**src/rtl/fc_weight_loader.sv**
```systemverilog
// Weight loader for the binarized FC layer: scatters a compacted serial weight
// stream into the full connection vector and presents it double-buffered.
module fc_weight_loader #(
   parameter int                       ISIZE = 10,
   parameter int                       LSIZE = 10,
   parameter logic [LSIZE*ISIZE-1:0]   VALID = '1,
   parameter int                       WW    = 8
) (
   input  logic                     clk,
   input  logic                     rst,
   input  logic                     start,
   input  logic                     abort,
   input  logic [WW-1:0]            w_data,
   input  logic                     w_valid,
   output logic                     w_ready,
   output logic [LSIZE*ISIZE-1:0]   e_weights,
   output logic                     e_valid,
   input  logic                     e_ack,
   output logic                     busy
);

   localparam int N = LSIZE * ISIZE;

   // Number of enabled connections strictly below position p.
   function automatic int count_below(input int p);
      int n;
      n = 0;
      for (int i = 0; i < p; i++) begin
         if (VALID[i]) n++;
      end
      return n;
   endfunction

   localparam int NV = count_below(N);
   localparam int NW = (NV + WW - 1) / WW;
   localparam int CW = (NW > 0) ? $clog2(NW + 1) : 1;
   localparam logic [CW-1:0] LASTW = CW'((NW > 0) ? NW - 1 : 0);

   typedef enum logic [1:0] {IDLE, LOAD, HOLD} state_t;

   state_t           state;
   logic [N-1:0]     shadow;
   logic [N-1:0]     merged;
   logic [CW-1:0]    word_cnt;

   // Each enabled position owns a fixed (word, bit) slot of the compacted stream,
   // so the scatter is pure wiring selected by word_cnt.
   for (genvar p = 0; p < N; p++) begin : g_pos
      if (VALID[p]) begin : g_on
         localparam int            C    = count_below(p);
         localparam logic [CW-1:0] WIDX = CW'(C / WW);
         localparam int            BIDX = C % WW;
         assign merged[p] = (word_cnt == WIDX) ? w_data[BIDX] : shadow[p];
      end else begin : g_off
         // Never written from the stream, so this bit stays at its cleared zero.
         assign merged[p] = shadow[p];
      end
   end

   always_ff @(posedge clk or negedge rst) begin
      if (!rst) begin
         state     <= IDLE;
         w_ready   <= 1'b0;
         e_valid   <= 1'b0;
         busy      <= 1'b0;
         e_weights <= '0;
         shadow    <= '0;
         word_cnt  <= '0;
      end else begin
         case (state)
            IDLE: begin
               if (start) begin
                  shadow   <= '0;
                  word_cnt <= '0;
                  busy     <= 1'b1;
                  if (NV == 0) begin
                     state     <= HOLD;
                     e_weights <= '0;
                     e_valid   <= 1'b1;
                  end else begin
                     state   <= LOAD;
                     w_ready <= 1'b1;
                  end
               end
            end
            LOAD: begin
               // abort wins over a same-cycle transfer; the presented vector is untouched.
               if (abort) begin
                  state    <= IDLE;
                  w_ready  <= 1'b0;
                  busy     <= 1'b0;
                  shadow   <= '0;
                  word_cnt <= '0;
               end else if (w_valid) begin
                  shadow   <= merged;
                  word_cnt <= word_cnt + 1'b1;
                  if (word_cnt == LASTW) begin
                     state     <= HOLD;
                     w_ready   <= 1'b0;
                     e_weights <= merged;
                     e_valid   <= 1'b1;
                  end
               end
            end
            HOLD: begin
               if (e_ack) begin
                  state   <= IDLE;
                  e_valid <= 1'b0;
                  busy    <= 1'b0;
               end
            end
            default: begin
               state   <= IDLE;
               w_ready <= 1'b0;
               e_valid <= 1'b0;
               busy    <= 1'b0;
            end
         endcase
      end
   end

endmodule

```
**config.mk**
```make
export PLATFORM = ihp-sg13g2
export DESIGN_NAME = fc_weight_loader
export DESIGN_NICKNAME = d
export VERILOG_FILES = /design/src/rtl/fc_weight_loader.sv
export SDC_FILE = /design/constraint.sdc
export NUM_CORES = 1
export LEC_CHECK = 0
export ABC_AREA = 1
export BUFFER_PORTS_ARGS = -buffer_cell sg13g2_buf_2
export CORE_MARGIN = 35
export CORE_UTILIZATION = 47
export DETAILED_ROUTE_END_ITERATION = 6
export GPL_TIMING_DRIVEN = 1
export PLACE_DENSITY_LB_ADDON = 0.15
export SLEW_MARGIN = 20
export SYNTH_ARGS = -nofsm -noshare
export SYNTH_HDL_FRONTEND = slang
export SYNTH_SLANG_ARGS = --single-unit
```
**constraint.sdc**
```tcl
create_clock -name clk -period 1.29 [get_ports clk]
set_input_delay 0.258 -clock clk [delete_from_list [all_inputs] [get_ports clk]]
set_output_delay 0.258 -clock clk [all_outputs]
set_load 0.1 [all_outputs]
```
==> qor.csv, run 1 <==
stage,metric,value,unit
run_status,status,"complete, no violations",
setup_path,WP data required,1.47,ns
clocking,clk sinks,209,
routing,Vias,9135,
synthesis,Mapped Nets,1339,
worst_hold_path,type of the worst min-delay path,in2reg,
setup_path,r2r setup slk,0.09,ns
clocking,Worst-Skew Late Latency,0.30,ns
floorplanning,die height,274,um
floorplanning,initial core utilization,47.9,%
sta,final setup skew,0.00422,ns
floorplanning,tap cells,0,
synthesis,synthesized area,19600,um2
placed_design,Routability Congestion,0.509,
floorplanning,Ports,117,
setup_path,reg-to-reg critical path startpoint,state[1],
final_layout,most frequent cells in the layout,"nand2_1 (443), dfrbpq_1 (203), nor2_1 (177)",
setup_path,CP Launch Point,state[1],
placed_design,dpl cells,1564,
setup_path,Critical Path Source Type,flop,
worst_hold_path,WHS Path Cells,3,
sta,Fmax,831,MHz
routing,WL/cell,25.9,um
clocking,Root Driver,buf_8,
sta,pins over their fanout limit,0,
sta,slew margin rel.,90.5,%
synthesis,"Seq/Total Area, Yosys",52.3,%
routing,first-pass iteration count of the detailed router,4,
clocking,Clock Tree Buf Depth,3,
setup_path,R2R Path End,shadow[61],
clocking,clock-pin slew on the worst setup and hold paths,0.03,ns
floorplanning,DIE AREA,75200,um2
final_layout,"commonest non-fill, non-tap cell in the layout",nand2_1,
final_layout,Finished Core Util,56.4,%
routing,initial drt markers,402,
clocking,Num CTS Buffers,32,
global_routing,vias in the first global route,9181,
clocking,CTS tree,done,
setup_path,kind of critical path,reg2reg,
final_layout,Nets,1614,
worst_hold_path,Worst Hold End,state[1],
synthesis,Synth cell types,21,
power,PwrDens,767,nW/um2
synthesis,Cells after Synth,1325,
floorplanning,# rows,53,
sta,worst-margin pin slew,0.238,ns
power,Static Leak,1260,nW
final_layout,antenna diode count,0,
global_routing,first-pass GRT wire length,63300,um
global_routing,total track usage,7.07,%
synthesis,xor and xnor fraction of the mapped netlist area,0,%
global_routing,largest net degree at the start of global routing,9,
synthesis,largest family of logic cells by synthesized area,simple AND/OR/NAND/NOR gates,
synthesis,Synth warnings,1,
sta,max-slew violation count,0,
synthesis,post-synthesis simple-gate area fraction,34.6,%
power,worst vdd ir,30.0,mV
placed_design,Post-DP HPWL,32000,um
final_layout,"non-filler cells, final",1601,
setup_path,element type at the critical path end,flop,
floorplanning,Die X,274,um
sta,Hold Worst Slack,0.156,ns
setup_path,Crit Path Max Fanout,8,
clocking,H-tree Lvls,2,
job,Max Cap Viol,0,
setup_path,FF-to-FF path depth,9,
worst_hold_path,hold wc startpoint,w_valid,
sta,min Tclk post-route,1.20,ns
setup_path,Critical Path AT,1.38,ns
global_routing,initial antenna violation count,0,
global_routing,Overflow after GRT,0,
synthesis,post-synthesis mux area share,0,%
synthesis,#FFs+latches synth,209,
routing,via density per instance,5.71,
synthesis,Avg Inst Size Synth,14.8,um2
sta,# setup viols final,0,
final_layout,area delta synth->final,17.6,%
placed_design,PortBufs,116,
routing,Final ANT Viol Nets,0,
routing,DRC,0,
synthesis,post-synthesis compound-gate area fraction,4.86,%
routing,final WL,41400,um
sta,Final Hold Violating Endpoints,0,
final_layout,share of layout cells above drive strength 1,16.7,%
floorplanning,Core Region,40900,um2
sta,Final period util,93.3,%
power,Final Power,17.7,mW
clocking,hold_buf cts,0,
worst max-delay path, stage by stage (launching register included):
cell	delay, ns
dfrbpq_2	0.23
inv_8	0.04
nand2_1	0.06
nor2_2	0.06
nor3_2	0.18
buf_2	0.15
buf_8	0.09
buf_1	0.14
nand2_1	0.08
nand2_1	0.05
cells in the mapped netlist:
cell	n	share of area (%)
inv_1	49	1.4
nor2_2	4	0.22
buf_8	33	4.0
nor2_1	179	6.6
buf_4	9	0.67
dfrbpq_1	209	52
inv_2	2	0.074
or2_1	16	0.74
nand2_2	11	0.61
nand2_1	444	16
nor2b_1	33	1.5
a21oi_1	103	4.8
nand2b_1	54	2.5
nor3_1	37	1.7
inv_8	1	0.093
o21ai_1	2	0.093
nand3_1	87	4.0
nand4_1	1	0.056
buf_2	32	1.5
nand3b_1	2	0.13
buf_1	17	0.63
where the power goes:
group | internal (mW) | switching [mW]
clock network | 3.53 | 1.90
registers | 9.15 | 0.116
logic | 1.10 | 1.87
state kept, by name (all words and copies together), names as in the netlist:
register   cells
e_weights    100
e_valid        1
busy           1
shadow       100
word_cnt       4
state          2
w_ready        1
cell families (layout without fill, tap and decap cells):
| kind of cell | after synthesis | in the layout |
|---|---|---|
| AO/OA/AOI/OAI | 105 | 105 |
| AND/OR/NAND/NOR | 868 | 868 |
| flip-flops | 209 | 209 |
| buffers and inverters | 143 | 419 |
worst max-delay path by stage:
stage | end | slack [ns] | depth (start not counted)
final | shadow[61] | 0.09 | 9
after global routing | e_weights[9] | -0.001 | 9
after CTS | shadow[36] | 0.008 | 10
after detailed placement | shadow[36] | -0.20 | 10
after global placement | shadow[80] | -0.01 | 9
after floorplan | e_weights[0] | 0.23 | 9
stage by stage:
stage | worst slack [ns] | cell area (um2) | setup TNS (ns)
2_1_floorplan | 0.230 | 19600 | 0
3_3_place_gp | -0.0129 | 21500 | -0.136
3_5_place_dp | -0.201 | 21500 | -2.98
4_1_cts | 0.00806 | 23000 | 0
5_1_grt | -0.00101 | 23000 | -0.00101
6_report | 0.0863 | 23000 | 0
layout make-up:
type                            instances  area, um2
Fill cell                            2242      17800
Sequential cell                       209      10200
Multi-Input combinational cell        973       7750
Timing Repair Buffer                  332       3290
Clock buffer                           34       1430
Inverter                               52        299
Clock inverter                          1       5.44
metal layers:
metal	share of wire (%)	vias to the layer above	routed length [um]	GRT usage (%)
Metal5	0	-	0	0
Metal1	-	4871	-	-
Metal3	47	112	19300	11.9
Metal4	2.2	0	925	0.0951
Metal2	51	4152	21200	16.7
repair_timing:
| item | CTS | global route |
|---|---|---|
| setup endpoints to repair | 42 | 117 |
| pin swaps | 0 | 3 |
| gates resized for setup | 3 | 19 |
| setup buffers | 0 | 2 |
Note: power is estimated with default switching activity, not from simulation.
==> run 2, diff against run 1 <==
--- a/config.mk
+++ b/config.mk
@@ -7,9 +7,9 @@
 export LEC_CHECK = 0
 export ABC_AREA = 1
 export BUFFER_PORTS_ARGS = -buffer_cell sg13g2_buf_2
-export CORE_MARGIN = 35
 export CORE_UTILIZATION = 47
 export DETAILED_ROUTE_END_ITERATION = 6
+export GPL_ROUTABILITY_DRIVEN = 0
 export GPL_TIMING_DRIVEN = 1
 export PLACE_DENSITY_LB_ADDON = 0.15
 export SLEW_MARGIN = 20
==> constraint.sdc (replaced) <==
create_clock -name clk -period 1 [get_ports clk]
set_input_delay 0.2 -clock clk [delete_from_list [all_inputs] [get_ports clk]]
set_output_delay 0.2 -clock clk [all_outputs]
set_load 0.1 [all_outputs]
==> qor.csv, run 2 (synthesis results as in run 1) <==
stage,metric,value,unit,change
final_layout,"non-filler cells, final",1711,,was 1601
routing,WL/cell,25.1,um,was 25.9 um
global_routing,initial antenna violation count,0,,unchanged
worst_hold_path,type of the worst min-delay path,in2reg,,unchanged
sta,Fmax,869,MHz,was 831 MHz
final_layout,share of layout cells above drive strength 1,45.5,%,was 16.7%
floorplanning,Die X,239,um,was 274 um
sta,final setup skew,0.00897,ns,was 0.00422 ns
run_status,status,"complete, but fails checks",,"was complete, no violations"
final_layout,largest registers,"e_weights x100, shadow x100, word_cnt x4",,unchanged
floorplanning,initial core utilization,48.1,%,was 47.9%
global_routing,total track usage,9.45,%,was 7.07%
global_routing,largest net degree at the start of global routing,9,,unchanged
power,PwrDens,909,nW/um2,was 767 nW/um2
placed_design,PortBufs,116,,unchanged
clocking,hold_buf cts,0,,unchanged
power,Flop pwr share,46.6,%,was 52.5%
global_routing,Overflow after GRT,0,,unchanged
global_routing,vias in the first global route,9865,,was 9181
power,Pint,19.8,mW,was 13.8 mW
routing,final WL,42900,um,was 41400 um
setup_path,kind of critical path,reg2reg,,unchanged
sta,pins over their fanout limit,0,,unchanged
clocking,Clock Tree Buf Depth,3,,unchanged
power,Static Leak,1060,nW,was 1260 nW
floorplanning,Core Region,40800,um2,was 40900 um2
power,Switching Share,22.6,%,was 22.0%
sta,min Tclk post-route,1.15,ns,was 1.20 ns
routing,via density per instance,5.57,,was 5.71
setup_path,Critical Path Source Type,flop,,unchanged
sta,worst-margin pin slew,0.228,ns,was 0.238 ns
power,Logic pwr share,25.9,%,was 16.8%
worst_hold_path,WHS Path Cells,4,,was 3
power,Final Power,25.6,mW,was 17.7 mW
final_layout,area delta synth->final,43.7,%,was 17.6%
final_layout,most frequent cells in the layout,"nand2_1 (249), nand2_2 (206), dfrbpq_1 (203)",,"was nand2_1 (443), dfrbpq_1 (203), nor2_1 (177)"
sta,slew margin rel.,90.9,%,was 90.5%
sta,# setup viols final,203,,was 0
final_layout,"commonest non-fill, non-tap cell in the layout",nand2_1,,unchanged
run_status,failing checks,negative setup slack,,
clocking,CTS tree,done,,unchanged
setup_path,CP peak stage delay,0.21,ns,was 0.23 ns
setup_path,Critical Path AT,1.34,ns,was 1.38 ns
setup_path,FF-to-FF path depth,11,,was 9
clocking,clk sinks,209,,unchanged
power,power share of the clock group,27.4,%,was 30.8%
floorplanning,# rows,53,,unchanged
job,Max Cap Viol,0,,unchanged
setup_path,Crit Path Max Fanout,5,,was 8
clocking,H-tree Lvls,2,,unchanged
clocking,Root Driver,buf_8,,unchanged
clocking,clock-pin slew on the worst setup and hold paths,0.03,ns,about the same
power,NetSw,5.79,mW,was 3.89 mW
global_routing,first-pass GRT wire length,65100,um,was 63300 um
setup_path,WP data required,1.19,ns,was 1.47 ns
routing,initial drt markers,566,,was 402
routing,DRC,0,,unchanged
sta,Final WS setup,-0.150,ns,was 0.0863 ns
floorplanning,die height,239,um,was 274 um
sta,Final period util,115,%,was 93.3%
routing,Vias,9524,,was 9135
routing,first-pass iteration count of the detailed router,4,,unchanged
sta,max-slew violation count,0,,unchanged
final_layout,antenna diode count,0,,unchanged
floorplanning,DIE AREA,57200,um2,was 75200 um2
final_layout,Nets,1724,,was 1614
routing,Final ANT Viol Nets,0,,unchanged
setup_path,Crit-path slowest cell,dfrbpq_2,,unchanged
power,worst vdd ir,55.7,mV,was 30.0 mV
floorplanning,Ports,117,,unchanged
setup_path,crit-path cells,buf_8 > inv_4 > nor2_2 > buf_8 > nand2_2 > buf_8 > nand2_2 > nand2_2 > nor2b_1 > nand2_1 > nand2_1,,was inv_8 > nand2_1 > nor2_2 > nor3_2 > buf_2 > buf_8 > buf_1 > nand2_1 > nand2_1
floorplanning,tap cells,0,,unchanged
clocking,Num CTS Buffers,32,,unchanged
sta,Final Hold Violating Endpoints,0,,unchanged
sta,unrepaired setup endpoints after global routing,true,,
setup_path,element type at the critical path end,flop,,unchanged
placed_design,dpl cells,1636,,was 1564
clocking,Worst-Skew Late Latency,0.31,ns,was 0.30 ns
placed_design,Post-DP HPWL,30100,um,was 32000 um
[run 2: cell types whose count changed in the layout (fill, tap and decap cells not counted), sizes merged]
| cell | previous run | this run |
|---|---|---|
| buf | 366 | 476 |
[run 2: worst paths after layout]
kind | start | end | slack, ns
hold / removal | e_ack | state[1] | 0.17
max in group asynchronous | rst | shadow[18] | 0.49
hold reg to reg | shadow[66] | shadow[66] | 0.29
setup reg to reg | word_cnt[3] | shadow[82] | -0.15
min in group asynchronous | rst | e_weights[20] | 0.19
setup / recovery | word_cnt[3] | shadow[82] | -0.15
[run 2: metal layers]
layer,wire (um),track usage (%),vias to the layer above
Metal1,-,-,5101
Metal2,24000,24.2,4272
Metal3,18000,14.6,151
Metal4,921,0,0
Metal5,0,0,-
[run 2: area by class of cell]
class | instances | area, um2
inverters | 52 | 305
flip-flops and latches | 209 | 10200
clock inverters | 1 | 5.44
fillers | 1907 | 12600
repair buffers | 442 | 6830
clock buffers | 34 | 1430
multi-input cells | 973 | 9330
[run 2: what timing repair did]
action	in CTS	in global routing
setup endpoints to repair	205	214
resized for setup	323	262
pin swaps	46	39
setup buffers	25	16
[run 2: worst max-delay path: cells and delay by family, from the launching register on]
family                 cells  cell delay [ns]
and+or+nand+nor            7             0.50
buffers and inverters      4             0.31
DFF                        1             0.21
[run 2: through the flow]
| step | hold WS [ns] | setup slack [ns] | TNS (ns) | util (%) | instance area [um2] |
|---|---|---|---|---|---|
| final | 0.171 | -0.150 | -12.40 | 69.1 | 28200 |
| after global routing | 0.162 | -0.206 | -29.41 | 69.1 | 28200 |
| after CTS | 0.144 | -0.0776 | -7.96 | 64.6 | 26400 |
| after detailed placement | 0.280 | -0.295 | -26.97 | 55.8 | 22800 |
| after global placement | 0.278 | -0.185 | -25.07 | 55.8 | 22800 |
| after floorplan | 0.268 | -0.0528 | -4.75 | - | 19600 |
[run 2: power groups by stage]
stage               Combinational, mW  Sequential, mW  Clock (mW)
floorplan                        2.47            12.1           0
global placement                 4.70            12.0           0
detailed placement               4.72            12.0           0
CTS                              5.43            11.9        7.06
global route                     7.06            12.0        7.37
finish                           6.64            11.9        7.02
==> run 3, diff against run 2 <==
--- a/config.mk
+++ b/config.mk
@@ -12,6 +12,7 @@
 export GPL_ROUTABILITY_DRIVEN = 0
 export GPL_TIMING_DRIVEN = 1
 export PLACE_DENSITY_LB_ADDON = 0.15
+export RECOVER_POWER = 100
 export SLEW_MARGIN = 20
 export SYNTH_ARGS = -nofsm -noshare
 export SYNTH_HDL_FRONTEND = slang
==> qor.csv, run 3 (synthesis results as in run 1) <==
stage,metric,value,unit,change
placed_design,Placement Setup Slack,-0.295,ns,unchanged
setup_path,Critical Path Source Type,flop,,unchanged
global_routing,largest net degree at the start of global routing,9,,unchanged
global_routing,total track usage,9.45,%,unchanged
floorplanning,# rows,53,,unchanged
setup_path,Crit Path Max Fanout,5,,unchanged
setup_path,CP bufs+invs,4,,unchanged
global_routing,Overflow after GRT,0,,unchanged
setup_path,element type at the critical path end,flop,,unchanged
clocking,hold_buf cts,0,,unchanged
clocking,Worst-Skew Late Latency,0.31,ns,about the same
floorplanning,Core Region,40800,um2,unchanged
run_status,status,"complete, but fails checks",,unchanged
routing,first-pass iteration count of the detailed router,4,,unchanged
floorplanning,die height,239,um,unchanged
clocking,clock-pin slew on the worst setup and hold paths,0.03,ns,about the same
run_status,failing checks,negative setup slack,,unchanged
routing,via density per instance,5.59,,was 5.57
sta,pins over their fanout limit,0,,unchanged
routing,final WL,42900,um,about the same
floorplanning,Die X,239,um,unchanged
clocking,Clock Tree Buf Depth,3,,unchanged
clocking,Num CTS Buffers,32,,unchanged
setup_path,crit-path cells,buf_8 > inv_4 > nor2_2 > buf_8 > nand2_2 > buf_8 > nand2_2 > nand2_2 > nor2b_1 > nand2_1 > nand2_1,,unchanged
final_layout,share of layout cells above drive strength 1,44.2,%,was 45.5%
final_layout,filler instances,1931,,was 1907
routing,Vias,9559,,was 9524
sta,Fmax,862,MHz,was 869 MHz
power,PwrDens,913,nW/um2,was 909 nW/um2
setup_path,"CP delay by family, top",simple AND/OR/NAND/NOR gates,,unchanged
sta,Setup TNS Final,-12.49,ns,was -12.40 ns
sta,Final Hold Violating Endpoints,0,,unchanged
setup_path,Crit-path slowest cell,dfrbpq_2,,unchanged
placed_design,Placed Area,22800,um2,unchanged
final_layout,Finished Core Util,68.6,%,was 69.1%
floorplanning,tap cells,0,,unchanged
global_routing,initial antenna violation count,0,,unchanged
job,Max Cap Viol,0,,unchanged
setup_path,CP peak stage delay,0.21,ns,about the same
placed_design,Post-DP HPWL,30100,um,unchanged
clocking,H-tree Lvls,2,,unchanged
setup_path,WP data required,1.18,ns,was 1.19 ns
power,Final Power,25.5,mW,was 25.6 mW
power,worst vdd ir,55.8,mV,was 55.7 mV
final_layout,area delta synth->final,42.8,%,was 43.7%
sta,final setup skew,0.00867,ns,was 0.00897 ns
final_layout,Nets,1724,,unchanged
clocking,Root Driver,buf_8,,unchanged
global_routing,vias in the first global route,9865,,unchanged
final_layout,antenna diode count,0,,unchanged
sta,unrepaired setup endpoints after global routing,true,,unchanged
clocking,clk sinks,209,,unchanged
final_layout,most frequent cells in the layout,"nand2_1 (249), nand2_2 (206), dfrbpq_1 (203)",,unchanged
floorplanning,initial core utilization,48.1,%,unchanged
routing,Final ANT Viol Nets,0,,unchanged
setup_path,kind of critical path,reg2reg,,unchanged
sta,Final period util,116,%,was 115%
worst_hold_path,type of the worst min-delay path,in2reg,,unchanged
final_layout,Layout Cell Area excl Fill,28000,um2,was 28200 um2
sta,slew margin rel.,89.3,%,was 90.9%
floorplanning,DIE AREA,57200,um2,unchanged
global_routing,first-pass GRT wire length,65100,um,unchanged
final_layout,"commonest non-fill, non-tap cell in the layout",nand2_1,,unchanged
sta,min Tclk post-route,1.16,ns,was 1.15 ns
setup_path,Critical Path AT,1.35,ns,was 1.34 ns
routing,WL/cell,25.1,um,about the same
sta,Final WS setup,-0.160,ns,was -0.150 ns
sta,# setup viols final,203,,unchanged
final_layout,largest registers,"e_weights x100, shadow x100, word_cnt x4",,unchanged
floorplanning,Ports,117,,unchanged
routing,DRC,0,,unchanged
power,Static Leak,1070,nW,was 1060 nW
sta,worst-margin pin slew,0.268,ns,was 0.228 ns
clocking,CTS tree,done,,unchanged
sta,max-slew violation count,0,,unchanged
routing,initial drt markers,519,,was 566
placed_design,PortBufs,116,,unchanged
run 3: cell count changes in the layout (fill, tap and decap cells not counted):
cell | previous run | this run
buf_1 | 111 | 133
buf_2 | 180 | 170
buf_4 | 28 | 24
buf_8 | 78 | 70
nor3_1 | 19 | 20
nor3_2 | 18 | 17
run 3: repair_timing:
action	in CTS	in global routing
pin swaps	46	39
setup buffers	25	16
resized for setup	323	262
setup endpoints to repair	205	214
run 3: worst register-to-register path, stage by stage (launching register included):
cell      delay [ns]
dfrbpq_2        0.21
buf_8           0.08
inv_4           0.02
nor2_2          0.10
buf_8           0.11
nand2_2         0.09
buf_8           0.11
nand2_2         0.03
nand2_2         0.06
nor2b_1         0.10
nand2_1         0.08
nand2_1         0.04
run 3: report_power, final:
part	switching [mW]	total [mW]	internal [mW]
clock network	2.46	7.02	4.56
logic	3.19	6.60	3.40
registers	0.125	11.9	11.8
run 3: cell type report:
type                       count  area [um2]  area share (%)
timing repair buffer         442        6660            23.8
sequential                   209       10200            36.6
clock inverter                 1        5.44          0.0195
inverter                      52         305            1.09
clock buffer                  34        1430            5.12
multi-input combinational    973        9330            33.3
run 3: metrics by stage:
stage | cells | hold slack [ns]
3_3_place_gp | 1635 | 0.278
2_1_floorplan | 1325 | 0.268
5_1_grt | 1711 | 0.162
6_report | 1711 | 0.169
4_1_cts | 1695 | 0.144
3_5_place_dp | 1636 | 0.280
run 3: final timing paths:
kind,end,cells past startpoint,slack (ns),from
worst min-delay path,state[1],4,0.17,e_ack
max in group asynchronous,e_weights[55],4,0.10,rst
min in group asynchronous,e_weights[21],2,0.26,rst
worst min register to register,shadow[27],2,0.29,shadow[27]
worst max register to register,shadow[82],11,-0.16,word_cnt[3]
worst max-delay path,shadow[82],11,-0.16,word_cnt[3]
run 3: layer usage:
metal | vias to the layer above | track usage (%) | wire [um]
Metal1 | 5107 | - | -
Metal2 | 4304 | 24.2 | 24000
Metal3 | 148 | 14.6 | 18000
Metal4 | 0 | 0 | 867
Metal5 | - | 0 | 0
